===== src/rtl/mem_access_seq_if.sv =====
// Request/response and LC-3 memory handshake bundle for mem_access_seq.
// Latency: none, this is wiring only.
// Backpressure: req_ready from the sequencer; memory side stalls via mem_ready.
interface mem_access_seq_if #(
    parameter int DW = 16
);
    // CPU control unit request side
    logic          req_valid;
    logic          req_write;
    logic [DW-1:0] req_addr;
    logic [DW-1:0] req_wdata;
    logic          req_ready;

    // single-cycle completion
    logic          resp_valid;
    logic [DW-1:0] resp_rdata;
    logic          resp_err;
    logic          busy;

    // CPU bus and MAR/MDR controller handshake
    logic          bus_gate;
    logic [DW-1:0] bus_drive;
    logic          ld_mar;
    logic          ld_mdr;
    logic          mio_en;
    logic          rw;
    logic [DW-1:0] mdr_in;
    logic          mem_ready;

    // master: the sequencer, which owns the CPU bus and the memory handshake
    modport master (
        input  req_valid, req_write, req_addr, req_wdata,
        input  mdr_in, mem_ready,
        output req_ready, resp_valid, resp_rdata, resp_err, busy,
        output bus_gate, bus_drive, ld_mar, ld_mdr, mio_en, rw
    );

    // slave: the control unit plus memory controller around the sequencer
    modport slave (
        output req_valid, req_write, req_addr, req_wdata,
        output mdr_in, mem_ready,
        input  req_ready, resp_valid, resp_rdata, resp_err, busy,
        input  bus_gate, bus_drive, ld_mar, ld_mdr, mio_en, rw
    );
endinterface


===== src/rtl/mem_access_seq.sv =====
// Sequences one CPU read/write through the LC-3 MAR/MDR memory handshake.
// Latency: accept to resp_valid is 4 cycles with mem_ready on the first wait cycle, +1 per extra wait.
// Backpressure: one access in flight; req_ready only in IDLE, waits bounded by TIMEOUT_CYCLES (0 = unbounded).
module mem_access_seq #(
    parameter int TIMEOUT_CYCLES = 16,
    parameter int DW             = 16
) (
    input  logic              clk,
    input  logic              rst,
    mem_access_seq_if.master  mab
);

    localparam logic [2:0] IDLE    = 3'd0;
    localparam logic [2:0] LD_MAR  = 3'd1;
    localparam logic [2:0] WR_MDR  = 3'd2;
    localparam logic [2:0] WR_WAIT = 3'd3;
    localparam logic [2:0] RD_WAIT = 3'd4;
    localparam logic [2:0] RD_CAP  = 3'd5;
    localparam logic [2:0] DONE    = 3'd6;

    // The counter only has to reach TIMEOUT_CYCLES-1; keep at least one bit
    // so the disabled configuration still elaborates cleanly.
    localparam bit TMO_EN = (TIMEOUT_CYCLES > 0);
    localparam int CW     = TMO_EN ? $clog2(TIMEOUT_CYCLES + 1) : 1;
    localparam logic [CW-1:0] CNT_LAST = TMO_EN ? CW'(TIMEOUT_CYCLES - 1) : '0;

    // Captured request, held stable for the whole access.
    typedef struct packed {
        logic          write;
        logic [DW-1:0] addr;
        logic [DW-1:0] wdata;
    } req_t;

    logic [2:0]    state_q;
    logic [2:0]    state_d;
    req_t          req_q;
    logic [CW-1:0] cnt_q;
    logic          err_q;
    logic [DW-1:0] rdata_q;

    logic          in_wait;
    logic          tmo_hit;
    logic          accept;

    assign accept  = (state_q == IDLE) && mab.req_valid;
    assign in_wait = (state_q == WR_WAIT) || (state_q == RD_WAIT);
    // Abort only when memory has not answered in the last allowed cycle;
    // a ready in that same cycle still wins.
    assign tmo_hit = TMO_EN && in_wait && !mab.mem_ready && (cnt_q == CNT_LAST);

    // Next-state selection for the handshake sequence.
    always_comb begin
        state_d = state_q;
        case (state_q)
            IDLE: begin
                if (mab.req_valid) begin
                    state_d = LD_MAR;
                end
            end
            LD_MAR: begin
                state_d = req_q.write ? WR_MDR : RD_WAIT;
            end
            WR_MDR: begin
                state_d = WR_WAIT;
            end
            WR_WAIT: begin
                if (mab.mem_ready || tmo_hit) begin
                    state_d = DONE;
                end
            end
            RD_WAIT: begin
                if (mab.mem_ready) begin
                    state_d = RD_CAP;
                end else if (tmo_hit) begin
                    state_d = DONE;
                end
            end
            RD_CAP: begin
                state_d = DONE;
            end
            DONE: begin
                state_d = IDLE;
            end
            default: begin
                state_d = IDLE;
            end
        endcase
    end

    // State register; reset abandons any access in flight.
    always_ff @(posedge clk) begin
        if (rst) begin
            state_q <= IDLE;
        end else begin
            state_q <= state_d;
        end
    end

    // Request capture, wait counter, error flag and read data capture.
    always_ff @(posedge clk) begin
        if (rst) begin
            req_q   <= '0;
            cnt_q   <= '0;
            err_q   <= 1'b0;
            rdata_q <= '0;
        end else begin
            case (state_q)
                IDLE: begin
                    if (accept) begin
                        req_q.write <= mab.req_write;
                        req_q.addr  <= mab.req_addr;
                        req_q.wdata <= mab.req_wdata;
                    end
                end
                WR_WAIT, RD_WAIT: begin
                    if (mab.mem_ready) begin
                        err_q <= 1'b0;
                    end else if (tmo_hit) begin
                        err_q <= 1'b1;
                    end
                    // Not advanced when disabled so the narrow counter never wraps.
                    if (TMO_EN) begin
                        cnt_q <= cnt_q + CW'(1);
                    end
                end
                RD_CAP: begin
                    // MDR was loaded from memory on the ready edge.
                    rdata_q <= mab.mdr_in;
                end
                DONE: begin
                    cnt_q   <= '0;
                    rdata_q <= '0;
                    err_q   <= 1'b0;
                end
                default: begin
                end
            endcase
        end
    end

    // Output decode: bus driving phases never overlap the memory enable phase.
    always_comb begin
        mab.req_ready  = 1'b0;
        mab.resp_valid = 1'b0;
        mab.resp_rdata = '0;
        mab.resp_err   = 1'b0;
        mab.bus_gate   = 1'b0;
        mab.bus_drive  = '0;
        mab.ld_mar     = 1'b0;
        mab.ld_mdr     = 1'b0;
        mab.mio_en     = 1'b0;
        mab.rw         = 1'b0;
        case (state_q)
            IDLE: begin
                mab.req_ready = 1'b1;
            end
            LD_MAR: begin
                mab.bus_gate  = 1'b1;
                mab.bus_drive = req_q.addr;
                mab.ld_mar    = 1'b1;
            end
            WR_MDR: begin
                // mio_en low so the MDR takes the bus value, not memory.
                mab.bus_gate  = 1'b1;
                mab.bus_drive = req_q.wdata;
                mab.ld_mdr    = 1'b1;
            end
            WR_WAIT: begin
                mab.mio_en = 1'b1;
                mab.rw     = 1'b1;
            end
            RD_WAIT: begin
                // Load MDR from memory exactly in the ready cycle; a timeout never loads.
                mab.mio_en = 1'b1;
                mab.ld_mdr = mab.mem_ready;
            end
            DONE: begin
                mab.resp_valid = 1'b1;
                mab.resp_err   = err_q;
                mab.resp_rdata = (!req_q.write && !err_q) ? rdata_q : '0;
            end
            default: begin
            end
        endcase
    end

    // busy is simply the complement of ready.
    always_comb begin
        mab.busy = ~mab.req_ready;
    end

endmodule

===== src/flat_wrapper.sv =====
// flat-port wrapper written by rule: the top's interface ports become plain ports
module mem_access_seq_flat 
#(
    parameter int TIMEOUT_CYCLES = 16,
    parameter int DW             = 16
)
  (clk, rst, mab_req_valid, mab_req_write, mab_req_addr, mab_req_wdata, mab_mdr_in, mab_mem_ready, mab_req_ready, mab_resp_valid, mab_resp_rdata, mab_resp_err, mab_busy, mab_bus_gate, mab_bus_drive, mab_ld_mar, mab_ld_mdr, mab_mio_en, mab_rw);
  mem_access_seq_if #(.DW(DW)) mab_i ();
  input  logic clk;
  input  logic rst;
  input wire logic [$bits(mab_i.req_valid)-1:0] mab_req_valid;
  input wire logic [$bits(mab_i.req_write)-1:0] mab_req_write;
  input wire logic [$bits(mab_i.req_addr)-1:0] mab_req_addr;
  input wire logic [$bits(mab_i.req_wdata)-1:0] mab_req_wdata;
  input wire logic [$bits(mab_i.mdr_in)-1:0] mab_mdr_in;
  input wire logic [$bits(mab_i.mem_ready)-1:0] mab_mem_ready;
  output wire logic [$bits(mab_i.req_ready)-1:0] mab_req_ready;
  output wire logic [$bits(mab_i.resp_valid)-1:0] mab_resp_valid;
  output wire logic [$bits(mab_i.resp_rdata)-1:0] mab_resp_rdata;
  output wire logic [$bits(mab_i.resp_err)-1:0] mab_resp_err;
  output wire logic [$bits(mab_i.busy)-1:0] mab_busy;
  output wire logic [$bits(mab_i.bus_gate)-1:0] mab_bus_gate;
  output wire logic [$bits(mab_i.bus_drive)-1:0] mab_bus_drive;
  output wire logic [$bits(mab_i.ld_mar)-1:0] mab_ld_mar;
  output wire logic [$bits(mab_i.ld_mdr)-1:0] mab_ld_mdr;
  output wire logic [$bits(mab_i.mio_en)-1:0] mab_mio_en;
  output wire logic [$bits(mab_i.rw)-1:0] mab_rw;
  assign mab_i.req_valid = mab_req_valid;
  assign mab_i.req_write = mab_req_write;
  assign mab_i.req_addr = mab_req_addr;
  assign mab_i.req_wdata = mab_req_wdata;
  assign mab_i.mdr_in = mab_mdr_in;
  assign mab_i.mem_ready = mab_mem_ready;
  assign mab_req_ready = mab_i.req_ready;
  assign mab_resp_valid = mab_i.resp_valid;
  assign mab_resp_rdata = mab_i.resp_rdata;
  assign mab_resp_err = mab_i.resp_err;
  assign mab_busy = mab_i.busy;
  assign mab_bus_gate = mab_i.bus_gate;
  assign mab_bus_drive = mab_i.bus_drive;
  assign mab_ld_mar = mab_i.ld_mar;
  assign mab_ld_mdr = mab_i.ld_mdr;
  assign mab_mio_en = mab_i.mio_en;
  assign mab_rw = mab_i.rw;
  mem_access_seq #(.TIMEOUT_CYCLES(TIMEOUT_CYCLES), .DW(DW)) u_core (.clk(clk), .rst(rst), .mab(mab_i));
endmodule

===== config.mk =====
export PLATFORM = ihp-sg13g2
export DESIGN_NAME = mem_access_seq_flat
export DESIGN_NICKNAME = d
export VERILOG_FILES = /design/src/rtl/mem_access_seq_if.sv /design/src/rtl/mem_access_seq.sv /design/src/flat_wrapper.sv
export SDC_FILE = /design/constraint.sdc
export NUM_CORES = 1
export LEC_CHECK = 0
export BUFFER_PORTS_ARGS = -buffer_cell sg13g2_buf_4
export CAP_MARGIN = 40
export CORE_UTILIZATION = 30
export CTS_CLUSTER_SIZE = 6
export DETAILED_ROUTE_END_ITERATION = 7
export GPL_TIMING_DRIVEN = 0
export PLACE_DENSITY_LB_ADDON = 0.25
export SLEW_MARGIN = 0
export SYNTH_ARGS = -nofsm -noshare
export SYNTH_HDL_FRONTEND = slang
export SYNTH_SLANG_ARGS = --single-unit

===== constraint.sdc =====
create_clock -name clk -period 1.6 [get_ports clk]
set_clock_uncertainty 0.2 [all_clocks]
set_input_delay 0.16 -clock clk [delete_from_list [all_inputs] [get_ports clk]]
set_output_delay 0.16 -clock clk [all_outputs]
set_load 0.005 [all_outputs]

**Word level (Yosys, flattened, before mapping)**

Cells that the tools add are included.

- Bits of input ports: 53
- Output and inout bits: 41
- Register bits: 58

- Multiplexer cells: 22
- Bitwise logic cells: 1
- Add/subtract/negate cells: 1
- Reductions and logical operators: 17
- Equal/unequal tests: 11

Operators with widths:

| cell | number |
|---|---|
| $pmux 16 s2 | 2 |
| $mux 16 | 2 |
| $pmux 3 s6 | 1 |
| $mux 3 | 5 |
| $pmux 5 s2 | 1 |
| $eq 3x3->1 const B | 3 |
| $mux 1 | 9 |
| $eq 3x2->1 const B | 2 |
| $add 5x1->5 const B | 1 |
| $eq 5x4->1 const B | 1 |
| $logic_and 1x1->1 | 4 |
| $ne 2x2->1 const B | 2 |
| $pmux 1 s2 | 2 |
| $reduce_and 2->1 | 2 |
| $reduce_bool 2->1 | 2 |
| $reduce_or 2->1 | 2 |
| $eq 3x1->1 const B | 1 |
| $logic_not 1->1 | 3 |
| $logic_not 3->1 | 1 |
| $ne 3x1->1 const B | 1 |
| $ne 3x2->1 const B | 1 |
| $reduce_and 3->1 | 1 |
| $logic_or 1x1->1 | 2 |
| $not 1->1 | 1 |

**Logic depth before layout (Yosys ltp)**

Gate-level depths: netlist of run 1.

- Depth after elaboration: 7
- Mapped depth: 8
- Depth with buffers taken out: 5

**Least setup slack after synthesis of run 1**

No wires, ideal clock.

- Path kind: register to output
- Start: reg u_core.state_q[2]
- End: out mab_resp_rdata[10]
- Cell stages (with the launch flop): 7
- Arrival time: 0.870 ns
- Setup slack: 0.370 ns
- Data required time: 1.240 ns
- Buffers on the path: 3
- Cell sequence: dfrbpq_1 > buf_8 > nand3b_1 > buf_4 > nor3_2 > buf_8 > and2_1

- Longest elaborated chain between the ends: 2

Ends and longest elaborated chain:

| item | RTL line | RTL |
|---|---|---|
| start: declaration | mem_access_seq.sv:34 | `logic [2:0] state_q;` |
| start signal: assignment | mem_access_seq.sv:95 | `state_q <= state_d;` |
| $eq 3x3->1 | mem_access_seq.sv:153 | `case (state_q)` |
| $mux 16 | mem_access_seq.sv:153 |  |
| end: declaration | flat_wrapper.sv:19 | `output wire logic [$bits(mab_i.resp_rdata)-1:0] mab_resp_rdata;` |

No other way between the ends.

**Worst setup path after layout of run 1**

Ends and elaborated chain as after synthesis.

==> results of run 1 <==
[cells in the mapped netlist (all sizes together)]
master / n / share of area
a22oi: 34 / 0.061
tiehi: 1 / 0.0012
xnor2: 1 / 0.0024
nor3: 7 / 0.015
nand3: 2 / 0.0030
inv: 24 / 0.022
a221oi: 1 / 0.0024
or3: 1 / 0.0021
and2: 20 / 0.030
nand3b: 2 / 0.0042
nand2b: 5 / 0.0075
a21o: 3 / 0.0063
o21ai: 21 / 0.032
nand2: 87 / 0.12
a21oi: 39 / 0.086
nand4: 1 / 0.0018
nor2: 7 / 0.0084
buf: 29 / 0.075
dfrbpq: 58 / 0.47
mux2: 3 / 0.0090
or2: 1 / 0.0015
nor2b: 23 / 0.036
[routing by layer]
metal | part of all wire | vias up | track usage
Metal1 | - | 1776 | -
Metal2 | 0.53 | 1435 | 0.157
Metal3 | 0.45 | 19 | 0.109
Metal4 | 0.014 | 0 | 0.00130
Metal5 | 0 | - | 0
[metrics by stage]
stage	power (mW)	cell area, sq um	hold slack [ps]	worst slack, ps
CTS	6.69	10000	19.5	-138
global route	7.09	10300	19.2	-167
global placement	4.09	7810	87.7	67.6
detailed placement	4.22	7990	94.4	-367
finish	6.78	10300	18.0	-64.2
floorplan	3.56	6460	59.2	370
[kinds of logic (layout without fill, tap and decap cells)]
kind of cell / after synthesis / count (layout)
other cells: 1 / 58
xor+xnor: 1 / 1
simple gates: 156 / 156
mux: 3 / 3
buf+inv: 53 / 275
flops: 58 / 58
compound gates: 98 / 98
[worst min-delay path: cells and delay by family]
kind	cells	cell delay (ps)
AO/OA/AOI/OAI	2	160
AND/OR/NAND/NOR	1	90
buffers and inverters	1	60
[cells in the final DEF, fill, tap and decap left out, types with 2 or more instances in the layout]
| cell | instances |
|---|---|
| tiehi | 58 |
| nor2_1 | 6 |
| buf_1 | 34 |
| and2_1 | 19 |
| buf_4 | 95 |
| a21oi_1 | 8 |
| mux2_1 | 3 |
| inv_1 | 25 |
| nor3_2 | 4 |
| nand3b_1 | 2 |
| a21o_1 | 3 |
| nand2b_1 | 4 |
| a22oi_1 | 34 |
| nand3_1 | 2 |
| nand2_1 | 56 |
| dlygate4sd3_1 | 55 |
| buf_16 | 23 |
| inv_2 | 4 |
| buf_8 | 20 |
| o21ai_1 | 21 |
| buf_2 | 17 |
| nor3_1 | 3 |
| dfrbpq_2 | 2 |
| nand2_2 | 31 |
| a21oi_2 | 31 |
| nor2b_1 | 19 |
| nor2b_2 | 4 |
| dfrbpq_1 | 56 |
[flip-flops by register name, summed over array words and instances (netlist names)]
| register | flops |
|---|---|
| u_core.req_q | 33 |
| u_core.state_q | 3 |
| u_core.cnt_q | 5 |
| u_core.rdata_q | 16 |
| u_core.err_q | 1 |
[power by group through the flow]
| stage | Clock (mW) | Sequential (mW) | Combinational [mW] |
|---|---|---|---|
| 4_1_cts | 2.11 | 2.43 | 2.15 |
| 3_3_place_gp | 0 | 2.44 | 1.66 |
| 5_1_grt | 2.18 | 2.44 | 2.47 |
| 2_1_floorplan | 0 | 2.41 | 1.15 |
| 3_5_place_dp | 0 | 2.45 | 1.77 |
| 6_report | 2.07 | 2.42 | 2.28 |
[how the worst max path moves through the flow]
stage                      startpoint            endpoint  slack [ps]
CTS                 u_core.state_q[0]   mab_resp_rdata[5]        -140
floorplan           u_core.state_q[2]  mab_resp_rdata[10]         370
global route        u_core.state_q[2]   mab_resp_rdata[0]        -170
detailed placement  u_core.state_q[0]    mab_bus_drive[9]        -370
finish              u_core.state_q[2]  mab_resp_rdata[10]         -60
global placement    u_core.state_q[2]  mab_resp_rdata[13]          70
[what timing repair did]
| action | 4_1_cts | 5_1_grt |
|---|---|---|
| hold buffers | 56 | 0 |
| pin swaps | 5 | 17 |
| setup buffers | 13 | 15 |
| gates resized for setup | 42 | 30 |
| endpoints found under the setup margin | 45 | 55 |
| endpoints found under the hold margin | 53 | 0 |
[area by class of cell]
type                    count  share of cell area
clock inverters             6             0.00318
plain buffers              28              0.0478
multi-input cells         258               0.256
inverters                  24              0.0139
clock buffers              17              0.0729
repair buffers            200               0.289
flip-flops and latches     58               0.277
tie cells                  58              0.0410
==> flow_metrics.py, run 1 <==
metrics = {
    "run_status": {
        "status": "finished with violations",
        "failed_checks": "max-fanout violations, negative setup slack",
    },
    "die": {
        "core_area_sq_mm": 0.0198,
        "fp.dieH_um": 177,
        "die-area_sq_mm": 0.0313,
        "start_util": 0.305,
        "num_io_pins": 94,
        "die_w_um": 177,
        "nWellTaps": 0,
        "rows": 37,
    },
    "sta": {
        "tightestPinTransition_ps": 300,
        "fin_crit_sh": 1.04,
        "setup_viol": 17,
        "postLayoutSetupSlackWorst_ps": -64.2,
        "drv_fanout": 1,
        "fin_tns_setup_ps": -864,
        "rsz0062_at_grt": "yes",
        "max_freq_mhz": 601,
        "period_minus_slack_ps": 1660,
        "hold_viol_final": 0,
        "maxSlewHeadroom": 0.880,
        "final_max_slew_viol_count": 0,
    },
    "route": {
        "wl_metal2_um": 7780,
        "dr.pass1.iters": 4,
        "dr_wl_metal4_um": 203,
        "antenna_left": 0,
        "routed_wl_um": 14600,
        "viasPerCell": 4.98,
        "drtIter0Drc": 100,
        "wl_per_cell_um": 22.5,
        "drc": 0,
        "vias": 3230,
        "route.metal3.wl_um": 6610,
    },
    "finish": {
        "drive_gt1_frac": 0.362,
        "fill_cells": 1077,
        "seq_area_sq_mm": 0.00284,
        "multi_input_area_sq_mm": 0.00263,
        "fin_util": 0.519,
        "fin_nets": 698,
        "syn2layout_area_growth_pct": 70.1,
        "layout.cells.non_filler": 649,
        "antenna_cells": 0,
    },
    "critical_path": {
        "slowest_delay_ps": 190,
        "crit_required_ps": 1240,
        "reg2reg_to": "u_core.rdata_q[14]",
        "critical_path_depth": 9,
        "cp_num_buf_inv": 6,
        "path_cells": "buf_8 > buf_16 > nand3b_1 > buf_4 > nor3_2 > buf_8 > buf_16 > and2_1 > buf_4",
        "worstRegToRegCells": 10,
        "worstSetupPathType": "reg2out",
        "r2r-start": "u_core.state_q[0]",
        "cp_max_fo": 8,
        "crit_family": "buffers and inverters",
        "critPathArrivalTime_ps": 1300,
        "worstSetupStartpointType": "flip-flop",
        "cpMaxStageDelayCell": "dfrbpq_2",
        "cp-end-kind": "output pin",
        "ff2ff_setup_slack_ps": 100,
    },
    "synthesis": {
        "synth-seq-cells": 58,
        "synth-compound-area-share": 0.187,
        "synth.distinct_cells": 31,
        "synth-simple-area-share": 0.233,
        "yosysSeqAreaShare": 0.470,
        "syn_area_sq_mm": 0.00604,
        "syn_inst": 370,
        "synth_comb_area_leader": "simple AND/OR/NAND/NOR gates",
        "syn_area_per_cell_sq_um": 16.3,
        "synthXorXnorAreaFrac": 0.00240,
        "synthMuxAreaShare": 0.00901,
        "yosys_warnings": 1,
    },
    "power": {
        "p_sw_frac": 0.247,
        "vdd_drop_max_mv": 49.7,
        "p_switching_mw": 1.68,
        "p_int_mw": 5.10,
        "p_clk_frac": 0.306,
        "power_per_cell_area_mw_per_mm2": 659,
        "p_leak_nw": 706,
        "seqPwrFrac": 0.358,
        "power_frac_comb": 0.336,
    },
    "placement": {
        "gp_congestion": 0.510,
        "io_buffers": 93,
        "dp_hpwl_um": 11000,
        "post-place-cells": 545,
    },
    "cts": {
        "cts_buffers": 17,
        "clk_latency_ps": 300,
        "clk_pin_slew_ps": 30,
        "cts.sinks": 58,
        "cts_tree": "done",
        "htreeDepth": 4,
        "clockBufferDepth": 2,
        "root_buffer": "buf_8",
    },
    "hold_path": {
        "min_to": "u_core.state_q[0]",
        "worstHoldStart": "mab_req_valid",
        "hp-class": "in2reg",
        "worstHoldPathCells": 4,
    },
    "global_route": {
        "grt_overflow_total": 0,
        "antenna_found_initial": 0,
        "grt_max_degree": 17,
        "grt_pass1_vias": 3596,
        "grt_pass1_wl_um": 22900,
        "grt_usage": 0.0657,
    },
    "flow_run": {
        "max-cap-violations": 0,
    },
}
No activity file was read; power rests on OpenSTA's default activity.
==> inputs of run 2 (changes only) <==
--- a/config.mk
+++ b/config.mk
@@ -11,7 +11,7 @@
 export CTS_CLUSTER_SIZE = 6
 export DETAILED_ROUTE_END_ITERATION = 7
 export GPL_TIMING_DRIVEN = 0
-export PLACE_DENSITY_LB_ADDON = 0.25
+export SETUP_SLACK_MARGIN = 0.02
 export SLEW_MARGIN = 0
 export SYNTH_ARGS = -nofsm -noshare
 export SYNTH_HDL_FRONTEND = slang
==> run 2 against run 1 <==
The flow still finishes with violations (max-fanout violations, negative setup slack). Clock-buffer cell count stayed put. Largest power group unchanged. Highest routed layer unchanged. Utilization is 0.42 points higher. Die area stayed put. Fmax is 3.1% lower. Non-clock buffer count is 3 lower.
==> flow_metrics.py, run 2 (synthesis gave the netlist of run 1 again) <==
metrics = {
    "run_status": {
        "status": "finished with violations",
        "failed_checks": "max-fanout violations, negative setup slack",
    },
    "global_route": {
        "grt_pass1_wl_um": 23800,
        "grt_max_degree": 17,
        "grt_pass1_vias": 3648,
        "antenna_found_initial": 0,
        "grt_usage": 0.0677,
        "grt_overflow_total": 0,
    },
    "power": {
        "seqPwrFrac": 0.354,
        "p_leak_nw": 705,
        "total_power_mw": 6.86,
        "p_switching_mw": 1.70,
        "p_clk_frac": 0.302,
        "power_per_cell_area_mw_per_mm2": 662,
        "p_sw_frac": 0.247,
        "power_frac_comb": 0.344,
        "p_int_mw": 5.16,
        "vdd_drop_max_mv": 16.5,
    },
    "cts": {
        "clockBufferDepth": 2,
        "cts_buffers": 17,
        "clk_pin_slew_ps": 30,
        "htreeDepth": 4,
        "clk_latency_ps": 290,
        "root_buffer": "buf_8",
        "cts.sinks": 58,
        "cts_tree": "done",
    },
    "hold_path": {
        "min_to": "u_core.state_q[1]",
        "worstHoldPathCells": 4,
        "hp-class": "in2reg",
        "worstHoldStart": "rst",
    },
    "die": {
        "die_w_um": 177,
        "core_area_sq_mm": 0.0198,
        "rows": 37,
        "num_io_pins": 94,
        "die-area_sq_mm": 0.0313,
        "fp.dieH_um": 177,
        "nWellTaps": 0,
        "start_util": 0.305,
    },
    "route": {
        "wl_per_cell_um": 23.8,
        "dr_wl_metal4_um": 325,
        "drc": 0,
        "antenna_left": 0,
        "drtIter0Drc": 153,
        "viasPerCell": 5.17,
        "vias": 3341,
        "dr.pass1.iters": 5,
        "route.metal3.wl_um": 7150,
        "wl_metal2_um": 7920,
        "routed_wl_um": 15400,
    },
    "finish": {
        "fin_area_sq_mm": 0.0104,
        "layout.cells.non_filler": 646,
        "layout_commonest_cell": "buf_4",
        "antenna_cells": 0,
        "fin_nets": 695,
        "final_cell_mix": "buf_4, tiehi, nand2_1, dlygate4sd3_1, dfrbpq_1",
        "drive_gt1_frac": 0.362,
        "largest_reg_flops": 33,
        "regMostFlops": "u_core.req_q",
        "syn2layout_area_growth_pct": 71.4,
        "top_regs": "u_core.req_q x33, u_core.rdata_q x16, u_core.cnt_q x5",
    },
    "sta": {
        "tightestPinTransition_ps": 296,
        "maxSlewHeadroom": 0.882,
        "final_max_slew_viol_count": 0,
        "rsz0062_at_grt": "yes",
        "hold_ws_ps": 14.6,
        "fin_crit_sh": 1.07,
        "drv_fanout": 1,
        "hold_viol_final": 0,
        "postLayoutSetupSlackWorst_ps": -118,
        "period_minus_slack_ps": 1720,
        "max_freq_mhz": 582,
        "setup_viol": 22,
    },
    "critical_path": {
        "cp_max_fo": 8,
        "crit_required_ps": 1240,
        "reg2reg_to": "u_core.cnt_q[4]",
        "cp-end-kind": "output pin",
        "worstSetupStartpointType": "flip-flop",
        "ff2ff_setup_slack_ps": 80,
        "r2r-start": "u_core.state_q[2]",
        "critPathArrivalTime_ps": 1360,
        "worstSetupPathType": "reg2out",
        "worstRegToRegCells": 9,
    },
    "placement": {
        "gp_congestion": 0.531,
        "post-place-cells": 545,
        "dpl_worst_slack_ps": -357,
        "dp_hpwl_um": 11100,
        "io_buffers": 93,
        "placed_area_sq_mm": 0.00799,
    },
    "flow_run": {
        "max-cap-violations": 0,
    },
}
## run 2: worst max path at each step
stage / from / end / slack [ps] / depth (start not counted)
floorplan: u_core.state_q[2] / mab_resp_rdata[10] / 370 / 6
CTS: u_core.state_q[0] / mab_resp_rdata[12] / -150 / 9
finish: u_core.state_q[2] / mab_resp_rdata[14] / -120 / 10
detailed placement: u_core.state_q[0] / mab_bus_drive[12] / -360 / 11
global route: u_core.state_q[2] / mab_resp_rdata[14] / -210 / 10
global placement: u_core.state_q[2] / mab_resp_rdata[6] / 110 / 7
## run 2: worst max-delay path, cell delays in order (launching register included)
cell and delay [ps]:
dfrbpq_2 200, buf_8 80, buf_16 60, nand3b_1 90, buf_4 100, nor3_2 100, buf_8 110, buf_16 70
buf_16 60, and2_1 110, buf_8 80
## run 2: final cells by class
cell class | count | area, sq um
fillers | 1080 | 9440
flip-flops and latches | 58 | 2840
inverters | 24 | 136
clock inverters | 6 | 32.7
tie cells | 58 | 421
plain buffers | 28 | 528
clock buffers | 17 | 749
repair buffers | 197 | 3030
multi-input cells | 258 | 2620
## run 2: repair_timing
item	CTS	global route
endpoints found under the setup margin	43	57
setup buffers	14	12
hold buffers	56	0
endpoints found under the hold margin	53	0
resized for setup	55	19
pin swaps	14	7
## run 2: through the flow
stage,setup TNS [ps],utilization
global placement,0,0.394
floorplan,0,-
global route,-4590,0.523
CTS,-3530,0.513
finish,-1680,0.523
detailed placement,-6000,0.403
## run 2: power by group through the flow
| stage | logic (mW) | registers, mW | clock network [mW] |
|---|---|---|---|
| final | 2.36 | 2.43 | 2.07 |
| after global routing | 2.53 | 2.45 | 2.18 |
| after CTS | 2.23 | 2.43 | 2.10 |
| after detailed placement | 1.76 | 2.45 | 0 |
| after global placement | 1.63 | 2.44 | 0 |
| after floorplan | 1.15 | 2.41 | 0 |
## run 2: per-layer routing
layer | global-route usage | share of wire
Metal3 | 0.111 | 0.46
Metal2 | 0.165 | 0.51
Metal4 | 0 | 0.021
Metal5 | 0 | 0
==> inputs of run 3 (changes only) <==
--- a/config.mk
+++ b/config.mk
@@ -6,7 +6,7 @@
 export NUM_CORES = 1
 export LEC_CHECK = 0
 export BUFFER_PORTS_ARGS = -buffer_cell sg13g2_buf_4
-export CAP_MARGIN = 40
+export CORE_ASPECT_RATIO = 0.75
 export CORE_UTILIZATION = 30
 export CTS_CLUSTER_SIZE = 6
 export DETAILED_ROUTE_END_ITERATION = 7
==> run 3 against run 2 <==
The flow still finishes with violations (max-fanout violations, negative setup slack). Power fell by 1.1%. Flip-flop and latch count unchanged. Highest routed layer is now Metal5. Cell area fell by 0.63%. Worst setup slack better by 49 ps. Clock-buffer cell count unchanged. Largest cell class unchanged. Die area grew 0.33%. Via count decreased by 0.90%. Fmax up 2.9%. Critical path type unchanged.
==> flow_metrics.py, run 3 (synthesis gave the netlist of run 1 again) <==
metrics = {
    "cts": {
        "clockBufferDepth": 2,
        "clk_pin_slew_ps": 30,
        "cts_tree": "done",
        "root_buffer": "buf_8",
        "cts.sinks": 58,
        "cts_buffers": 17,
        "htreeDepth": 4,
        "clk_latency_ps": 290,
    },
    "sta": {
        "drv_fanout": 1,
        "max_freq_mhz": 599,
        "tightestPinTransition_ps": 287,
        "fin_tns_setup_ps": -934,
        "period_minus_slack_ps": 1670,
        "maxSlewHeadroom": 0.886,
        "hold_viol_final": 0,
        "fin_crit_sh": 1.04,
        "postLayoutSetupSlackWorst_ps": -69.4,
        "final_max_slew_viol_count": 0,
        "setup_viol": 17,
        "rsz0062_at_grt": "yes",
    },
    "critical_path": {
        "slowest_delay_ps": 190,
        "cpMaxStageDelayCell": "dfrbpq_2",
        "crit_family": "buffers and inverters",
        "worstSetupStartpointType": "flip-flop",
        "cp_num_buf_inv": 6,
        "worstSetupPathType": "reg2out",
        "cp-end-kind": "output pin",
        "cp_max_fo": 6,
        "worstRegToRegCells": 7,
        "crit_top_cell": "buf_8",
        "crit_required_ps": 1240,
        "path_cells": "buf_8 > buf_16 > nand3b_1 > buf_4 > nor3_2 > buf_2 > buf_8 > and2_2 > buf_8",
        "critical_path_depth": 9,
        "critPathArrivalTime_ps": 1310,
    },
    "global_route": {
        "grt_max_degree": 17,
        "grt_overflow_total": 0,
        "antenna_found_initial": 0,
        "grt_pass1_wl_um": 23500,
        "grt_usage": 0.0670,
        "grt_pass1_vias": 3551,
    },
    "finish": {
        "syn2layout_area_growth_pct": 70.4,
        "fin_nets": 693,
        "drive_gt1_frac": 0.365,
        "fin_util": 0.522,
        "regMostFlops": "u_core.req_q",
        "top_regs": "u_core.req_q x33, u_core.rdata_q x16, u_core.cnt_q x5",
        "final_cell_mix": "buf_4, tiehi, nand2_1, dfrbpq_1, dlygate4sd3_1",
        "largest_reg_flops": 33,
        "layout_commonest_cell": "buf_4",
        "antenna_cells": 0,
    },
    "route": {
        "drc": 0,
        "vias": 3311,
        "wl_per_cell_um": 23.5,
        "drtIter0Drc": 163,
        "antenna_left": 0,
        "dr.pass1.iters": 4,
        "routed_wl_um": 15100,
        "viasPerCell": 5.14,
    },
    "die": {
        "start_util": 0.306,
        "die-area_sq_mm": 0.0314,
        "rows": 32,
        "fp.dieH_um": 158,
        "die_w_um": 199,
        "num_io_pins": 94,
        "nWellTaps": 0,
        "core_area_sq_mm": 0.0197,
    },
    "placement": {
        "gp_congestion": 0.539,
        "dp_hpwl_um": 11100,
        "io_buffers": 93,
    },
    "run_status": {
        "status": "finished with violations",
        "failed_checks": "max-fanout violations, negative setup slack",
    },
    "flow_run": {
        "max-cap-violations": 0,
    },
    "power": {
        "power_per_cell_area_mw_per_mm2": 659,
        "vdd_drop_max_mv": 6.70,
        "p_leak_nw": 697,
    },
    "hold_path": {
        "worstHoldPathCells": 4,
        "hp-class": "in2reg",
    },
}
[run 3: cell count changes in the layout (fill, tap and decap cells not counted), sizes merged]
cell         delta
dlygate4sd3     -1
buf             -1
[run 3: cell type report]
| type | instances | area, sq um |
|---|---|---|
| Fill cell | 1104 | 9440 |
| Timing Repair Buffer | 195 | 3000 |
| Sequential cell | 58 | 2840 |
| Multi-Input combinational cell | 258 | 2630 |
| Clock buffer | 17 | 749 |
| Buffer | 28 | 477 |
| Tie cell | 58 | 421 |
| Inverter | 24 | 140 |
| Clock inverter | 6 | 32.7 |
[run 3: metal layers]
layer	track usage	vias to the layer above	routed length (um)
Metal1	-	1761	-
Metal2	0.170	1462	8320
Metal3	0.105	82	6560
Metal4	0	6	250
Metal5	0	-	18
[run 3: final timing paths]
check	start	to	slack, ps
worst max-delay path	u_core.state_q[2]	mab_resp_rdata[3]	-70
worst min-delay path	mab_req_valid	u_core.state_q[0]	10
worst max register to register	u_core.state_q[2]	u_core.req_q[17]	100
worst min register to register	u_core.req_q[23]	u_core.req_q[23]	110
[run 3: power by group]
group,total (mW),switching (mW),internal (mW)
registers,2.43,0.103,2.33
clock network,2.06,0.558,1.50
logic,2.29,1.01,1.28
[run 3: worst min-delay path, cell delays in order]
cell and delay (ps):
buf_4 60, nand2b_1 90, o21ai_1 70, a221oi_1 80
[run 3: repair_timing]
action,in CTS,in global routing
endpoints found under the hold margin,54,0
endpoints found under the setup margin,46,61
hold buffers,55,0
pin swaps,13,2
gates resized for setup,56,20
setup buffers,15,8
[run 3: through the flow]
step	hold slack (ps)	instance area (sq um)	power, mW	instances	setup slack (ps)
CTS	2.91	10200	6.77	637	-105
detailed placement	93.6	7990	4.19	545	-331
global placement	92.0	7810	4.08	520	130
floorplan	59.2	6460	3.56	427	370
global route	19.9	10300	7.10	644	-158
finish	14.1	10300	6.78	644	-69.4
